### src/rtl/surf_cout_align_ctrl_if.sv
// PHY-side signal bundle for the COUT word-alignment controller.
// master: the controller (drives ISERDES/IDELAY control, reads COUT).
// slave:  the PHY (or a PHY model) on the other end.
interface surf_cout_align_ctrl_if;
    logic       sync_i;
    logic [3:0] cout_i;
    logic [5:0] idelay_current_i;
    logic       iserdes_rst_o;
    logic [5:0] idelay_value_o;
    logic       idelay_load_o;
    logic       bitslip_o;

    modport master (
        input  sync_i,
        input  cout_i,
        input  idelay_current_i,
        output iserdes_rst_o,
        output idelay_value_o,
        output idelay_load_o,
        output bitslip_o
    );

    modport slave (
        output sync_i,
        output cout_i,
        output idelay_current_i,
        input  iserdes_rst_o,
        input  idelay_value_o,
        input  idelay_load_o,
        input  bitslip_o
    );
endinterface

### src/rtl/surf_cout_align_ctrl.sv
// COUT alignment controller: resets the ISERDES, scans all 63 IDELAY taps for
// the widest run of taps that return any rotation of TRAIN_PATTERN, parks the
// delay at the centre of that eye, then bitslips until the nibble matches
// TRAIN_PATTERN exactly.
// Optional feature: define SURF_COUT_ALIGN_EYEMAP_EN to keep a per-tap good map
// on eye_map_o; without it eye_map_o is tied to zero.
module surf_cout_align_ctrl #(
    parameter logic [3:0]  TRAIN_PATTERN = 4'b1000,
    parameter int unsigned SETTLE_CYCLES = 8,
    parameter int unsigned CHECK_CYCLES  = 64,
    parameter int unsigned MIN_EYE       = 4
) (
    input  logic                   sysclk_i,
    input  logic                   rst_i,
    input  logic                   start_i,
    surf_cout_align_ctrl_if.master phy,
    output logic                   busy_o,
    output logic                   done_o,
    output logic                   fail_o,
    output logic [5:0]             eye_start_o,
    output logic [6:0]             eye_width_o,
    output logic [2:0]             slip_count_o,
    output logic [62:0]            eye_map_o
);

    localparam int unsigned CW = $clog2(CHECK_CYCLES + SETTLE_CYCLES + 9);
    localparam logic [CW-1:0] SETTLE_LAST = CW'(SETTLE_CYCLES - 1);
    localparam logic [CW-1:0] CHECK_LAST  = CW'(CHECK_CYCLES - 1);
    localparam logic [CW-1:0] SYNC_LAST   = CW'(3);
    localparam logic [CW-1:0] SLIPW_LAST  = CW'(7);
    localparam logic [6:0]    MIN_EYE_W   = 7'(MIN_EYE);

    localparam logic [3:0] S_IDLE    = 4'd0;
    localparam logic [3:0] S_RST     = 4'd1;
    localparam logic [3:0] S_SYNCW   = 4'd2;
    localparam logic [3:0] S_LOAD    = 4'd3;
    localparam logic [3:0] S_SETTLE  = 4'd4;
    localparam logic [3:0] S_CHECK   = 4'd5;
    localparam logic [3:0] S_NEXT    = 4'd6;
    localparam logic [3:0] S_CENTER  = 4'd7;
    localparam logic [3:0] S_CSETTLE = 4'd8;
    localparam logic [3:0] S_ALIGN   = 4'd9;
    localparam logic [3:0] S_SLIP    = 4'd10;
    localparam logic [3:0] S_SLIPW   = 4'd11;
    localparam logic [3:0] S_DONE    = 4'd12;
    localparam logic [3:0] S_FAIL    = 4'd13;

    localparam logic [3:0] ROT1 = {TRAIN_PATTERN[2:0], TRAIN_PATTERN[3]};
    localparam logic [3:0] ROT2 = {TRAIN_PATTERN[1:0], TRAIN_PATTERN[3:2]};
    localparam logic [3:0] ROT3 = {TRAIN_PATTERN[0], TRAIN_PATTERN[3:1]};

    // Linear tap to IDELAY encoding: encoded 31 and 32 are the same delay,
    // so taps from 32 upward skip over 32.
    function automatic logic [5:0] enc_tap(input logic [5:0] t);
        return t[5] ? t + 6'd1 : t;
    endfunction

    logic [3:0]    state_q, state_d;
    logic [CW-1:0] cnt_q, cnt_d;
    logic          sync_seen_q, sync_seen_d;
    logic [5:0]    tap_q, tap_d;
    logic          tap_good_q, tap_good_d;
    logic [5:0]    run_start_q, run_start_d;
    logic [6:0]    run_len_q, run_len_d;
    logic [5:0]    best_start_q, best_start_d;
    logic [6:0]    best_len_q, best_len_d;
    logic [2:0]    slip_q, slip_d;
    logic          done_q, done_d;
    logic          fail_q, fail_d;
    logic          iserdes_rst_q, iserdes_rst_d;
    logic          load_q, load_d;
    logic [5:0]    value_q, value_d;
    logic          bitslip_q, bitslip_d;
`ifdef SURF_COUT_ALIGN_EYEMAP_EN
    logic [62:0]   map_q, map_d;
`endif

    logic       rot_match;
    logic       exact_match;
    logic [5:0] center;
    logic       unused_idelay_current;

    assign rot_match   = (phy.cout_i == TRAIN_PATTERN) || (phy.cout_i == ROT1) ||
                         (phy.cout_i == ROT2) || (phy.cout_i == ROT3);
    assign exact_match = (phy.cout_i == TRAIN_PATTERN);
    // best_len_q never exceeds 63, so half of it always fits in 6 bits
    assign center      = best_start_q + 6'(best_len_q >> 1);
    assign unused_idelay_current = ^phy.idelay_current_i;

    // Next-state, tracker and registered-strobe computation.
    always_comb begin
        state_d       = state_q;
        cnt_d         = cnt_q;
        sync_seen_d   = sync_seen_q;
        tap_d         = tap_q;
        tap_good_d    = tap_good_q;
        run_start_d   = run_start_q;
        run_len_d     = run_len_q;
        best_start_d  = best_start_q;
        best_len_d    = best_len_q;
        slip_d        = slip_q;
        done_d        = done_q;
        fail_d        = fail_q;
        value_d       = value_q;
        iserdes_rst_d = 1'b0;
        load_d        = 1'b0;
        bitslip_d     = 1'b0;
`ifdef SURF_COUT_ALIGN_EYEMAP_EN
        map_d         = map_q;
`endif

        case (state_q)
            S_IDLE, S_DONE, S_FAIL: begin
                if (start_i) begin
                    state_d      = S_RST;
                    cnt_d        = '0;
                    done_d       = 1'b0;
                    fail_d       = 1'b0;
                    tap_d        = '0;
                    run_start_d  = '0;
                    run_len_d    = '0;
                    best_start_d = '0;
                    best_len_d   = '0;
                    slip_d       = '0;
`ifdef SURF_COUT_ALIGN_EYEMAP_EN
                    map_d        = '0;
`endif
                end
            end
            S_RST: begin
                state_d     = S_SYNCW;
                sync_seen_d = 1'b0;
                cnt_d       = '0;
            end
            S_SYNCW: begin
                if (!sync_seen_q) begin
                    if (phy.sync_i) begin
                        sync_seen_d = 1'b1;
                        cnt_d       = '0;
                    end
                end else if (cnt_q == SYNC_LAST) begin
                    state_d = S_LOAD;
                end else begin
                    cnt_d = cnt_q + CW'(1);
                end
            end
            S_LOAD: begin
                state_d = S_SETTLE;
                cnt_d   = '0;
            end
            S_SETTLE, S_CSETTLE: begin
                if (cnt_q == SETTLE_LAST) begin
                    state_d = (state_q == S_SETTLE) ? S_CHECK : S_ALIGN;
                    cnt_d   = '0;
                end else begin
                    cnt_d = cnt_q + CW'(1);
                end
            end
            S_CHECK: begin
                if (!rot_match) begin
                    tap_good_d = 1'b0;
                    state_d    = S_NEXT;
                end else if (cnt_q == CHECK_LAST) begin
                    tap_good_d = 1'b1;
                    state_d    = S_NEXT;
                end else begin
                    cnt_d = cnt_q + CW'(1);
                end
            end
            S_NEXT: begin
                if (tap_good_q) begin
                    if (run_len_q == '0) begin
                        run_start_d = tap_q;
                    end
                    run_len_d = run_len_q + 7'd1;
                end else begin
                    run_len_d = '0;
                end
                // A run is only scored when it closes (bad tap or last tap);
                // strict compare keeps the earlier eye on a tie.
                if (!tap_good_q && (run_len_q > best_len_q)) begin
                    best_len_d   = run_len_q;
                    best_start_d = run_start_q;
                end else if (tap_good_q && (tap_q == 6'd62) && (run_len_d > best_len_q)) begin
                    best_len_d   = run_len_d;
                    best_start_d = run_start_d;
                end
`ifdef SURF_COUT_ALIGN_EYEMAP_EN
                map_d[tap_q] = tap_good_q;
`endif
                if (tap_q == 6'd62) begin
                    state_d = S_CENTER;
                end else begin
                    tap_d   = tap_q + 6'd1;
                    state_d = S_LOAD;
                end
            end
            S_CENTER: begin
                if (best_len_q < MIN_EYE_W) begin
                    state_d = S_FAIL;
                    fail_d  = 1'b1;
                end else begin
                    state_d = S_CSETTLE;
                    cnt_d   = '0;
                    value_d = enc_tap(center);
                end
            end
            S_ALIGN: begin
                if (!exact_match) begin
                    if (slip_q == 3'd7) begin
                        state_d = S_FAIL;
                        fail_d  = 1'b1;
                    end else begin
                        state_d = S_SLIP;
                        slip_d  = slip_q + 3'd1;
                    end
                end else if (cnt_q == CHECK_LAST) begin
                    state_d = S_DONE;
                    done_d  = 1'b1;
                end else begin
                    cnt_d = cnt_q + CW'(1);
                end
            end
            S_SLIP: begin
                state_d = S_SLIPW;
                cnt_d   = '0;
            end
            S_SLIPW: begin
                if (cnt_q == SLIPW_LAST) begin
                    state_d = S_ALIGN;
                    cnt_d   = '0;
                end else begin
                    cnt_d = cnt_q + CW'(1);
                end
            end
            default: state_d = S_IDLE;
        endcase

        // Strobes are registered from the next state so each one is high for
        // exactly the cycle the FSM spends in the corresponding state.
        iserdes_rst_d = (state_d == S_RST);
        bitslip_d     = (state_d == S_SLIP);
        load_d        = (state_d == S_LOAD) || ((state_q == S_CENTER) && (state_d == S_CSETTLE));
        if (state_d == S_LOAD) begin
            value_d = enc_tap(tap_d);
        end
    end

    // State and output registers with synchronous active-high reset.
    always_ff @(posedge sysclk_i) begin
        if (rst_i) begin
            state_q       <= S_IDLE;
            cnt_q         <= '0;
            sync_seen_q   <= 1'b0;
            tap_q         <= '0;
            tap_good_q    <= 1'b0;
            run_start_q   <= '0;
            run_len_q     <= '0;
            best_start_q  <= '0;
            best_len_q    <= '0;
            slip_q        <= '0;
            done_q        <= 1'b0;
            fail_q        <= 1'b0;
            iserdes_rst_q <= 1'b0;
            load_q        <= 1'b0;
            value_q       <= '0;
            bitslip_q     <= 1'b0;
`ifdef SURF_COUT_ALIGN_EYEMAP_EN
            map_q         <= '0;
`endif
        end else begin
            state_q       <= state_d;
            cnt_q         <= cnt_d;
            sync_seen_q   <= sync_seen_d;
            tap_q         <= tap_d;
            tap_good_q    <= tap_good_d;
            run_start_q   <= run_start_d;
            run_len_q     <= run_len_d;
            best_start_q  <= best_start_d;
            best_len_q    <= best_len_d;
            slip_q        <= slip_d;
            done_q        <= done_d;
            fail_q        <= fail_d;
            iserdes_rst_q <= iserdes_rst_d;
            load_q        <= load_d;
            value_q       <= value_d;
            bitslip_q     <= bitslip_d;
`ifdef SURF_COUT_ALIGN_EYEMAP_EN
            map_q         <= map_d;
`endif
        end
    end

    assign busy_o             = !((state_q == S_IDLE) || (state_q == S_DONE) || (state_q == S_FAIL));
    assign done_o             = done_q;
    assign fail_o             = fail_q;
    assign eye_start_o        = best_start_q;
    assign eye_width_o        = best_len_q;
    assign slip_count_o       = slip_q;
    assign phy.iserdes_rst_o  = iserdes_rst_q;
    assign phy.idelay_load_o  = load_q;
    assign phy.idelay_value_o = value_q;
    assign phy.bitslip_o      = bitslip_q;
`ifdef SURF_COUT_ALIGN_EYEMAP_EN
    assign eye_map_o          = map_q;
`else
    assign eye_map_o          = '0;
`endif

endmodule
### src/flat_wrapper.sv
// flat-port wrapper written by rule: the top's interface ports become plain ports
module surf_cout_align_ctrl_flat 
#(
    parameter logic [3:0]  TRAIN_PATTERN = 4'b1000,
    parameter int unsigned SETTLE_CYCLES = 8,
    parameter int unsigned CHECK_CYCLES  = 64,
    parameter int unsigned MIN_EYE       = 4
)
  (sysclk_i, rst_i, start_i, busy_o, done_o, fail_o, eye_start_o, eye_width_o, slip_count_o, eye_map_o, phy_sync_i, phy_cout_i, phy_idelay_current_i, phy_iserdes_rst_o, phy_idelay_value_o, phy_idelay_load_o, phy_bitslip_o);
  surf_cout_align_ctrl_if phy_i ();
  input  logic sysclk_i;
  input  logic rst_i;
  input  logic start_i;
  output logic busy_o;
  output logic done_o;
  output logic fail_o;
  output logic [5:0] eye_start_o;
  output logic [6:0] eye_width_o;
  output logic [2:0] slip_count_o;
  output logic [62:0] eye_map_o;
  input wire logic [$bits(phy_i.sync_i)-1:0] phy_sync_i;
  input wire logic [$bits(phy_i.cout_i)-1:0] phy_cout_i;
  input wire logic [$bits(phy_i.idelay_current_i)-1:0] phy_idelay_current_i;
  output wire logic [$bits(phy_i.iserdes_rst_o)-1:0] phy_iserdes_rst_o;
  output wire logic [$bits(phy_i.idelay_value_o)-1:0] phy_idelay_value_o;
  output wire logic [$bits(phy_i.idelay_load_o)-1:0] phy_idelay_load_o;
  output wire logic [$bits(phy_i.bitslip_o)-1:0] phy_bitslip_o;
  assign phy_i.sync_i = phy_sync_i;
  assign phy_i.cout_i = phy_cout_i;
  assign phy_i.idelay_current_i = phy_idelay_current_i;
  assign phy_iserdes_rst_o = phy_i.iserdes_rst_o;
  assign phy_idelay_value_o = phy_i.idelay_value_o;
  assign phy_idelay_load_o = phy_i.idelay_load_o;
  assign phy_bitslip_o = phy_i.bitslip_o;
  surf_cout_align_ctrl #(.TRAIN_PATTERN(TRAIN_PATTERN), .SETTLE_CYCLES(SETTLE_CYCLES), .CHECK_CYCLES(CHECK_CYCLES), .MIN_EYE(MIN_EYE)) u_core (.sysclk_i(sysclk_i), .rst_i(rst_i), .start_i(start_i), .phy(phy_i), .busy_o(busy_o), .done_o(done_o), .fail_o(fail_o), .eye_start_o(eye_start_o), .eye_width_o(eye_width_o), .slip_count_o(slip_count_o), .eye_map_o(eye_map_o));
endmodule
### config.mk
export PLATFORM = asap7
export DESIGN_NAME = surf_cout_align_ctrl_flat
export DESIGN_NICKNAME = d
export VERILOG_FILES = /design/src/rtl/surf_cout_align_ctrl_if.sv /design/src/rtl/surf_cout_align_ctrl.sv /design/src/flat_wrapper.sv
export SDC_FILE = /design/constraint.sdc
export NUM_CORES = 1
export LEC_CHECK = 0
export ABC_CLOCK_PERIOD_IN_PS = 510
export BUFFER_PORTS_ARGS = -buffer_cell BUFx2_ASAP7_75t_R
export CAP_MARGIN = 15
export CORE_MARGIN = 1
export CORE_UTILIZATION = 57
export CORNER = TC
export CTS_CLUSTER_SIZE = 28
export DETAILED_ROUTE_END_ITERATION = 8
export HOLD_SLACK_MARGIN = 12.0
export PLACE_DENSITY_LB_ADDON = 0.2
export SLEW_MARGIN = 20
export SYNTH_ARGS = -nofsm -noshare
export SYNTH_HDL_FRONTEND = slang
export SYNTH_SLANG_ARGS = --single-unit
### constraint.sdc
# times in ps, capacitances in fF
create_clock -name sysclk_i -period 510 [get_ports sysclk_i]
set_input_delay 51 -clock sysclk_i [delete_from_list [all_inputs] [get_ports sysclk_i]]
set_output_delay 51 -clock sysclk_i [all_outputs]
set_load 10 [all_outputs]
==> impl_metrics.json, run 1 <==
{
  "status": "finished clean",
  "vias": 5219,
  "required_ps": 558,
  "drt-pass1-iter-count": 4,
  "viasPerCell": 7.19,
  "powerDensity_nw_per_um2": 8010,
  "cts_made_buffers": 9,
  "rr_endpoint": "u_core.phy.idelay_value_o[1]",
  "finalSetupViolations": 0,
  "clockBufferDepth": 2,
  "async_flop_share_pct": 0,
  "initial_core_util_pct": 57.8,
  "htree_levels": 3,
  "synth-seq-cells": 59,
  "cp-start-kind": "register",
  "insertion_delay_ps": 62,
  "clock_skew_ps": 4.39,
  "wirelength_um": 1370,
  "fp.dieW_um": 13.2,
  "reg2reg_slack_ps": 60,
  "die_h_um": 13.2,
  "worst_setup_hold_path_clk_slew_ps": 20,
  "vdd_drop_max_mv": 4.80,
  "syn_area_um2": 71.2,
  "placeableCoreArea_um2": 123,
  "min_path_type": "input pin to register",
  "instances_no_fill": 726,
  "critPathCapture": "u_core.phy.idelay_value_o[1]",
  "crit_start": "u_core.eye_width_o[2]",
  "routabilityCongestion": 0.569,
  "die_area_um2": 174,
  "dp.cells": 710,
  "hold_viol": 0,
  "ioPinCount": 105,
  "cp.arrival_ps": 498,
  "ant_nets": 0,
  "rr_startpoint": "u_core.eye_width_o[2]",
  "diodes": 0,
  "rows": 41,
  "synth-seq-area-share_pct": 24.2,
  "cts_tree": "built",
  "power.leakage_nw": 68.1,
  "yosys.cell_types.count": 44,
  "crit_fanout": 4,
  "worstSetupEndpointType": "register",
  "grtUsageTotal_pct": 9.74,
  "tightest_slew_ps": 171,
  "min_period_over_period_pct": 88.1,
  "drv_slew": 0,
  "syn_to_final_growth_pct": 2.91,
  "clockRootBuffer": "BUFx4",
  "wl_per_cell_um": 1.89,
  "syn_inst": 624,
  "drive_gt1_share_pct": 27.3,
  "avgSynthCellArea_um2": 0.114,
  "maxSlewHeadroom_pct": 46.7,
  "post-cts-setup-buffer-count": 0,
  "fin_tns_setup_ps": 0,
  "reg2regPathDepth": 14,
  "fin_nets": 657,
  "nFillCells": 703,
  "cts_resized": 0,
  "drc": 0,
  "worstSetupPathType": "register to register",
  "synthFlopType": "DFFHQNx1",
  "drv_cap": 0,
  "grt_pass1_vias": 4791,
  "fmax_ghz": 2.22,
  "drt_iter0_markers": 120,
  "final_common_cell": "INVx1",
  "clock_sinks": 59,
  "yosysWarnings": 1,
  "hpwlAfterDp_um": 1030,
  "grt_overflow_total": 0,
  "grt_start_max_net_pins": 43,
  "layout_common_cells": "INVx1 (68), TIELOx1 (63), DFFHQNx1 (59)",
  "grt_pass1_wl_um": 2230,
  "min_period_ps": 450,
  "rsz0062_at_grt": "no",
  "hold_buffers": 0,
  "port_buffers": 35
}
==> layout make-up <==
type                       count  area, um^2  share of cell area, %
tie                           63        2.76                   3.76
sequential                    59        17.2                   23.5
multi-input combinational    385        42.0                   57.4
tap                           82        2.39                   3.26
inverter                      70        3.09                   4.22
timing repair buffer          51        3.95                   5.40
clock buffer                  16        1.82                   2.49
==> how the worst min path moves through the flow <==
stage | start | to | slack (ps) | depth (start not counted)
2_1_floorplan | u_core.run_start_q[0] | u_core.run_start_q[0] | 63 | 2
3_3_place_gp | u_core.run_start_q[5] | u_core.run_start_q[5] | 64 | 2
3_5_place_dp | u_core.run_start_q[2] | u_core.run_start_q[2] | 65 | 2
4_1_cts | phy_sync_i | u_core.sync_seen_q | 30 | 4
5_1_grt | phy_sync_i | u_core.sync_seen_q | 28 | 4
6_report | phy_sync_i | u_core.sync_seen_q | 32 | 4
==> per-stage QoR <==
stage               util [%]  hold slack, ps  total power, mW  area, um^2  worst slack (ps)
floorplan                  -            62.8            0.457        73.9              6.94
global placement        58.0            63.9            0.478        71.4              59.6
detailed placement      58.0            64.8            0.478        71.4              58.5
CTS                     59.5            29.7            0.587        73.2              58.9
global route            59.5            27.8            0.607        73.2              40.9
finish                  59.5            31.7            0.587        73.2              60.4
==> state kept, by name, indices dropped and copies added (netlist names) <==
signal                     cells
u_core.cnt_q                   7
u_core.eye_width_o             7
u_core.run_len_q               7
u_core.eye_start_o             6
u_core.phy.idelay_value_o      6
u_core.run_start_q             6
u_core.tap_q                   6
u_core.state_q                 4
u_core.slip_count_o            3
u_core.done_o                  1
u_core.fail_o                  1
u_core.phy.bitslip_o           1
u_core.phy.idelay_load_o       1
u_core.phy.iserdes_rst_o       1
u_core.sync_seen_q             1
u_core.tap_good_q              1
==> power by group <==
part / internal [mW] / switching (mW)
Sequential: 0.161 / 0.0166
Combinational: 0.0966 / 0.200
Clock: 0.0636 / 0.0485
Total: 0.322 / 0.265
==> critical path, cell delays in order (launching register included) <==
cell      delay, ps
DFFHQNx1         56
INVx1            29
FAx1             32
INVx1            18
FAx1             30
FAx1             32
FAx1             34
XNOR2x2          36
XNOR2x2          39
AND2x2           22
XNOR2x2          28
NOR2x1           10
AO21x1           27
NAND2x1          10
OA211x2          31
==> layer usage <==
| layer | routed length [um] | vias to the layer above | global-route usage, % |
|---|---|---|---|
| M4 | 144 | 61 | 3.50 |
| M2 | 536 | 2783 | 22.6 |
| M1 | - | 2036 | - |
| M3 | 651 | 339 | 18.9 |
| M7 | 0 | - | 0 |
| M6 | 0 | 0 | 0 |
| M5 | 39 | 0 | 2.59 |
==> synth_stat cells, types with 16 or more instances <==
cell type  number  area [um^2]
BUFx2          94         6.85
INVx1          68         2.97
DFFHQNx1       59         17.2
NOR2x1         39         3.41
AO21x1         37         3.24
OR3x1          35         3.06
NAND2x1        31         2.71
OA21x2         30         3.06
AOI21x1        21         2.45
AND3x1         18         1.57
OAI21x1        18         2.10
OA211x2        17         1.98
AND2x2         16         1.40
==> kinds of logic (layout without fill, tap and decap cells) <==
group,Yosys count,count (layout),share of synthesized area (%)
simple gates,201,201,27.3
buf+inv,179,137,16.7
fa+ha+maj,6,6,1.52
other cells,1,63,0.0615
xor+xnor,22,22,4.96
flops,59,59,24.2
compound gates,156,156,25.3
Note: power is estimated with default switching activity, not from simulation.
==> run 2, diff against run 1 <==
--- a/config.mk
+++ b/config.mk
@@ -8,6 +8,7 @@
 export ABC_CLOCK_PERIOD_IN_PS = 510
 export BUFFER_PORTS_ARGS = -buffer_cell BUFx2_ASAP7_75t_R
 export CAP_MARGIN = 15
+export CORE_ASPECT_RATIO = 1.2
 export CORE_MARGIN = 1
 export CORE_UTILIZATION = 57
 export CORNER = TC
==> impl_metrics.json, run 2 (same netlist as run 1, synthesis figures left out) <==
{
  "maxSlewHeadroom_pct": 57.3,
  "setup_slack_ps": 64.1,
  "cp-start-kind": "register",
  "min_path_type": "input pin to register",
  "wl_per_cell_um": 1.89,
  "htree_levels": 3,
  "vdd_drop_max_mv": 4.65,
  "hpwlAfterDp_um": 1060,
  "clockRootBuffer": "BUFx4",
  "cts_resized": 0,
  "fin_util_pct": 59.6,
  "die_area_um2": 174,
  "dpl_cell_area_um2": 71.6,
  "grt_pass1_wl_um": 2230,
  "grt_overflow_total": 0,
  "initial_core_util_pct": 57.7,
  "seq_area_um2": 17.2,
  "rr_endpoint": "u_core.phy.idelay_value_o[1]",
  "worstSetupPathType": "register to register",
  "ioPinCount": 105,
  "cpPeakStageDelay_ps": 56,
  "worst_setup_hold_path_clk_slew_ps": 22,
  "holdWs_ps": 21.3,
  "fin_nets": 656,
  "min_to": "u_core.cnt_q[2]",
  "rsz0062_at_grt": "no",
  "min_period_ps": 446,
  "required_ps": 560,
  "placeableCoreArea_um2": 123,
  "finalSetupViolations": 0,
  "grt_pass1_vias": 4939,
  "reg2regPathDepth": 14,
  "ant_nets": 0,
  "powerDensity_nw_per_um2": 8100,
  "power.leakage_nw": 68.2,
  "min_period_over_period_pct": 87.4,
  "hold_path.startpoint": "rst_i",
  "crit_slowest_cell": "DFFHQNx1",
  "reg2reg_slack_ps": 64,
  "clock_skew_ps": 4.20,
  "drt_iter0_markers": 141,
  "instances_no_fill": 733,
  "grt_start_max_net_pins": 33,
  "crit_fanout": 4,
  "drv_cap": 0,
  "drv_slew": 0,
  "grtUsageTotal_pct": 9.85,
  "hold_path_depth": 2,
  "clock_sinks": 59,
  "dp.cells": 717,
  "cp_cell_sequence": "INVx1, FAx1, INVx1, FAx1, FAx1, FAx1, XNOR2x2, XNOR2x2, AND2x2, XNOR2x2, NOR2x1, AO21x1, NAND2x1, OA211x2",
  "post-cts-setup-buffer-count": 0,
  "hold_viol": 0,
  "clockBufferDepth": 2,
  "drc": 0,
  "drive_gt1_share_pct": 27.2,
  "multiInputGateArea_um2": 42.0,
  "diodes": 0,
  "rr_startpoint": "u_core.eye_width_o[2]",
  "finalInstanceArea_um2": 73.6,
  "vias": 5175,
  "nFillCells": 744,
  "hold_buffers": 0,
  "cts_made_buffers": 9,
  "layout_common_cells": "INVx1 (68), TIELOx1 (63), DFFHQNx1 (59)",
  "rows": 45,
  "fp.dieW_um": 12.2,
  "fmax_ghz": 2.24,
  "wirelength_um": 1390,
  "status": "finished clean",
  "port_buffers": 35,
  "final_common_cell": "INVx1",
  "syn_to_final_growth_pct": 3.38,
  "cts_tree": "built",
  "cpMostUsedCell": "FAx1",
  "drt-pass1-iter-count": 6,
  "die_h_um": 14.2,
  "cp.arrival_ps": 496,
  "place_ws_ps": 61.4,
  "worstSetupEndpointType": "register",
  "tightest_slew_ps": 137,
  "finalPower_mw": 0.596,
  "fin_tns_setup_ps": 0,
  "insertion_delay_ps": 63,
  "viasPerCell": 7.06,
  "routabilityCongestion": 0.528
}
run 2: how the worst max path moves through the flow:
stage | startpoint | endpoint | depth (start not counted)
after floorplan | u_core.eye_width_o[2] | u_core.phy.idelay_value_o[1] | 14
final | u_core.eye_width_o[2] | u_core.phy.idelay_value_o[1] | 14
after global placement | u_core.eye_width_o[2] | u_core.phy.idelay_value_o[1] | 14
after CTS | u_core.eye_width_o[2] | u_core.phy.idelay_value_o[1] | 14
after detailed placement | u_core.eye_width_o[2] | u_core.phy.idelay_value_o[1] | 14
after global routing | u_core.eye_start_o[0] | u_core.phy.idelay_value_o[1] | 14
run 2: layout make-up:
type | instances | area share [%]
clock buffers | 14 | 2.54
well taps | 90 | 3.57
clock inverters | 2 | 0.198
repair buffers | 50 | 5.25
tie cells | 63 | 3.75
inverters | 70 | 4.20
flip-flops and latches | 59 | 23.4
multi-input cells | 385 | 57.1
run 2: critical path, delay by kind of cell (launching register included):
kind	cells	cell delay (ps)
adders and majority gates	4	127
xor gates and xnor gates	3	105
AOI/OAI and AO/OA	2	58
DFF	1	56
buffers and inverters	2	44
and+or+nand+nor	3	43
run 2: routing by layer:
metal	global-route usage [%]	up-vias	wire (um)
M1	-	2034	-
M5	3.97	0	77
M4	2.36	81	125
M3	20.9	316	703
M2	20.6	2744	481
M7	0	-	0
M6	0	0	0
run 2: report_power, final:
part | switching, mW | internal, mW | leakage, nW
clock | 0.0534 | 0.0698 | 2.59
combinational | 0.198 | 0.0956 | 52.7
sequential | 0.0181 | 0.161 | 13.0
total | 0.269 | 0.327 | 68.2
==> run 3, diff against run 2 <==
==> constraint.sdc (replaced) <==
# times in ps, capacitances in fF
create_clock -name sysclk_i -period 510 [get_ports sysclk_i]
set_input_delay 25.5 -clock sysclk_i [delete_from_list [all_inputs] [get_ports sysclk_i]]
set_output_delay 25.5 -clock sysclk_i [all_outputs]
set_load 10 [all_outputs]
==> impl_metrics.json, run 3 (same netlist as run 1, synthesis figures left out) <==
{
  "status": "finished clean",
  "wirelength_um": 1390,
  "pwr-share-seq_pct": 29.3,
  "port_buffers": 35,
  "routabilityCongestion": 0.531,
  "insertion_delay_ps": 64,
  "final_common_cell": "INVx1",
  "cts_resized": 0,
  "grtUsageTotal_pct": 9.84,
  "p_clk_share_pct": 22.6,
  "die_h_um": 14.2,
  "nFillCells": 687,
  "required_ps": 557,
  "wl_m4_um": 111,
  "p_int_mw": 0.341,
  "rsz0062_at_grt": "no",
  "fin_nets": 661,
  "fmax_ghz": 2.22,
  "fin_util_pct": 60.2,
  "vias": 5180,
  "min_path_type": "input pin to register",
  "layout_common_cells": "INVx1 (68), TIELOx1 (63), DFFHQNx1 (59)",
  "drt-pass1-iter-count": 4,
  "syn_to_final_growth_pct": 4.28,
  "drive_gt1_share_pct": 27.8,
  "fp.dieW_um": 12.2,
  "clockBufferDepth": 2,
  "crit_fanout": 9,
  "post-cts-setup-buffer-count": 0,
  "multiInputGateArea_um2": 42.0,
  "drt_iter0_markers": 95,
  "cp.arrival_ps": 498,
  "wl_m2_um": 496,
  "power.switching_mw": 0.271,
  "ioPinCount": 105,
  "dr_wl_m3_um": 707,
  "clockRootBuffer": "BUFx4",
  "cts_made_buffers": 9,
  "powerDensity_nw_per_um2": 8240,
  "drv_slew": 0,
  "swShare_pct": 44.2,
  "dpl_cell_area_um2": 71.6,
  "hold_viol": 0,
  "rows": 45,
  "fin_tns_setup_ps": 0,
  "finalInstanceArea_um2": 74.2,
  "grt_pass1_wl_um": 2240,
  "min_period_over_period_pct": 88.4,
  "finalPower_mw": 0.612,
  "hpwlAfterDp_um": 1060,
  "worstSetupPathType": "register to register",
  "maxSlewHeadroom_pct": 58.0,
  "min_period_ps": 451,
  "drc": 0,
  "viasPerCell": 7.02,
  "initial_core_util_pct": 57.7,
  "tightest_slew_ps": 135,
  "clock_skew_ps": 5.37,
  "diodes": 0,
  "worst_setup_hold_path_clk_slew_ps": 24,
  "vdd_drop_max_mv": 3.51,
  "cts_tree": "built",
  "top_layer": "M5",
  "hold_buffers": 5,
  "drv_cap": 0,
  "wl_per_cell_um": 1.88,
  "grt_pass1_vias": 4943,
  "clock_sinks": 59,
  "finalSetupViolations": 0,
  "htree_levels": 3,
  "grt_start_max_net_pins": 33,
  "power.leakage_nw": 69.0,
  "ant_nets": 0,
  "worstSetupEndpointType": "register",
  "grt_overflow_total": 0,
  "seq_area_um2": 17.2,
  "placeableCoreArea_um2": 123,
  "cp-start-kind": "register",
  "die_area_um2": 174,
  "comb_power_share_pct": 48.1
}
[run 3: worst paths after layout]
check                   startpoint                    end  slack, ps  cells past startpoint
max            u_core.run_len_q[0]  u_core.eye_start_o[2]         59                      9
min                          rst_i        u_core.cnt_q[6]         21                      4
max reg2reg    u_core.run_len_q[0]  u_core.eye_start_o[2]         59                      9
min reg2reg  u_core.run_start_q[0]  u_core.run_start_q[0]         66                      2
[run 3: area by class of cell]
| type | count | share of cell area, % |
|---|---|---|
| Clock inverter | 1 | 0.0982 |
| Tap cell | 90 | 3.54 |
| Timing Repair Buffer | 55 | 5.70 |
| Multi-Input combinational cell | 385 | 56.6 |
| Tie cell | 63 | 3.71 |
| Inverter | 70 | 4.17 |
| Sequential cell | 59 | 23.2 |
| Clock buffer | 15 | 2.99 |
[run 3: critical path, cell delays in order, from the launching register on]
cell and delay, ps:
DFFHQNx1 83, OR5x1 83, OA211x2 58, OA33x2 43
OA21x2 21, OA31x2 28, AO31x2 37, BUFx3 37
AO21x1 26, AOI21x1 12
[run 3: through the flow]
step | hold slack (ps) | instances | setup slack, ps
after global routing | 19.9 | 738 | 47.6
after detailed placement | 63.7 | 717 | 60.8
after floorplan | 44.6 | 686 | 6.94
after CTS | 19.3 | 738 | 61.7
after global placement | 64.1 | 717 | 63.7
final | 20.9 | 738 | 59.1
[run 3: per-layer routing]
layer,up-vias,global-route usage [%]
M1,2044,-
M2,2769,20.5
M3,285,21.0
M4,82,2.56
M5,0,3.66
M6,0,0
M7,-,0
[run 3: power by group through the flow]
stage | Sequential, mW | Clock [mW] | Combinational (mW)
finish | 0.179 | 0.139 | 0.294
global route | 0.180 | 0.143 | 0.305
CTS | 0.179 | 0.139 | 0.294
detailed placement | 0.185 | 0 | 0.292
global placement | 0.185 | 0 | 0.291
floorplan | 0.176 | 0 | 0.281
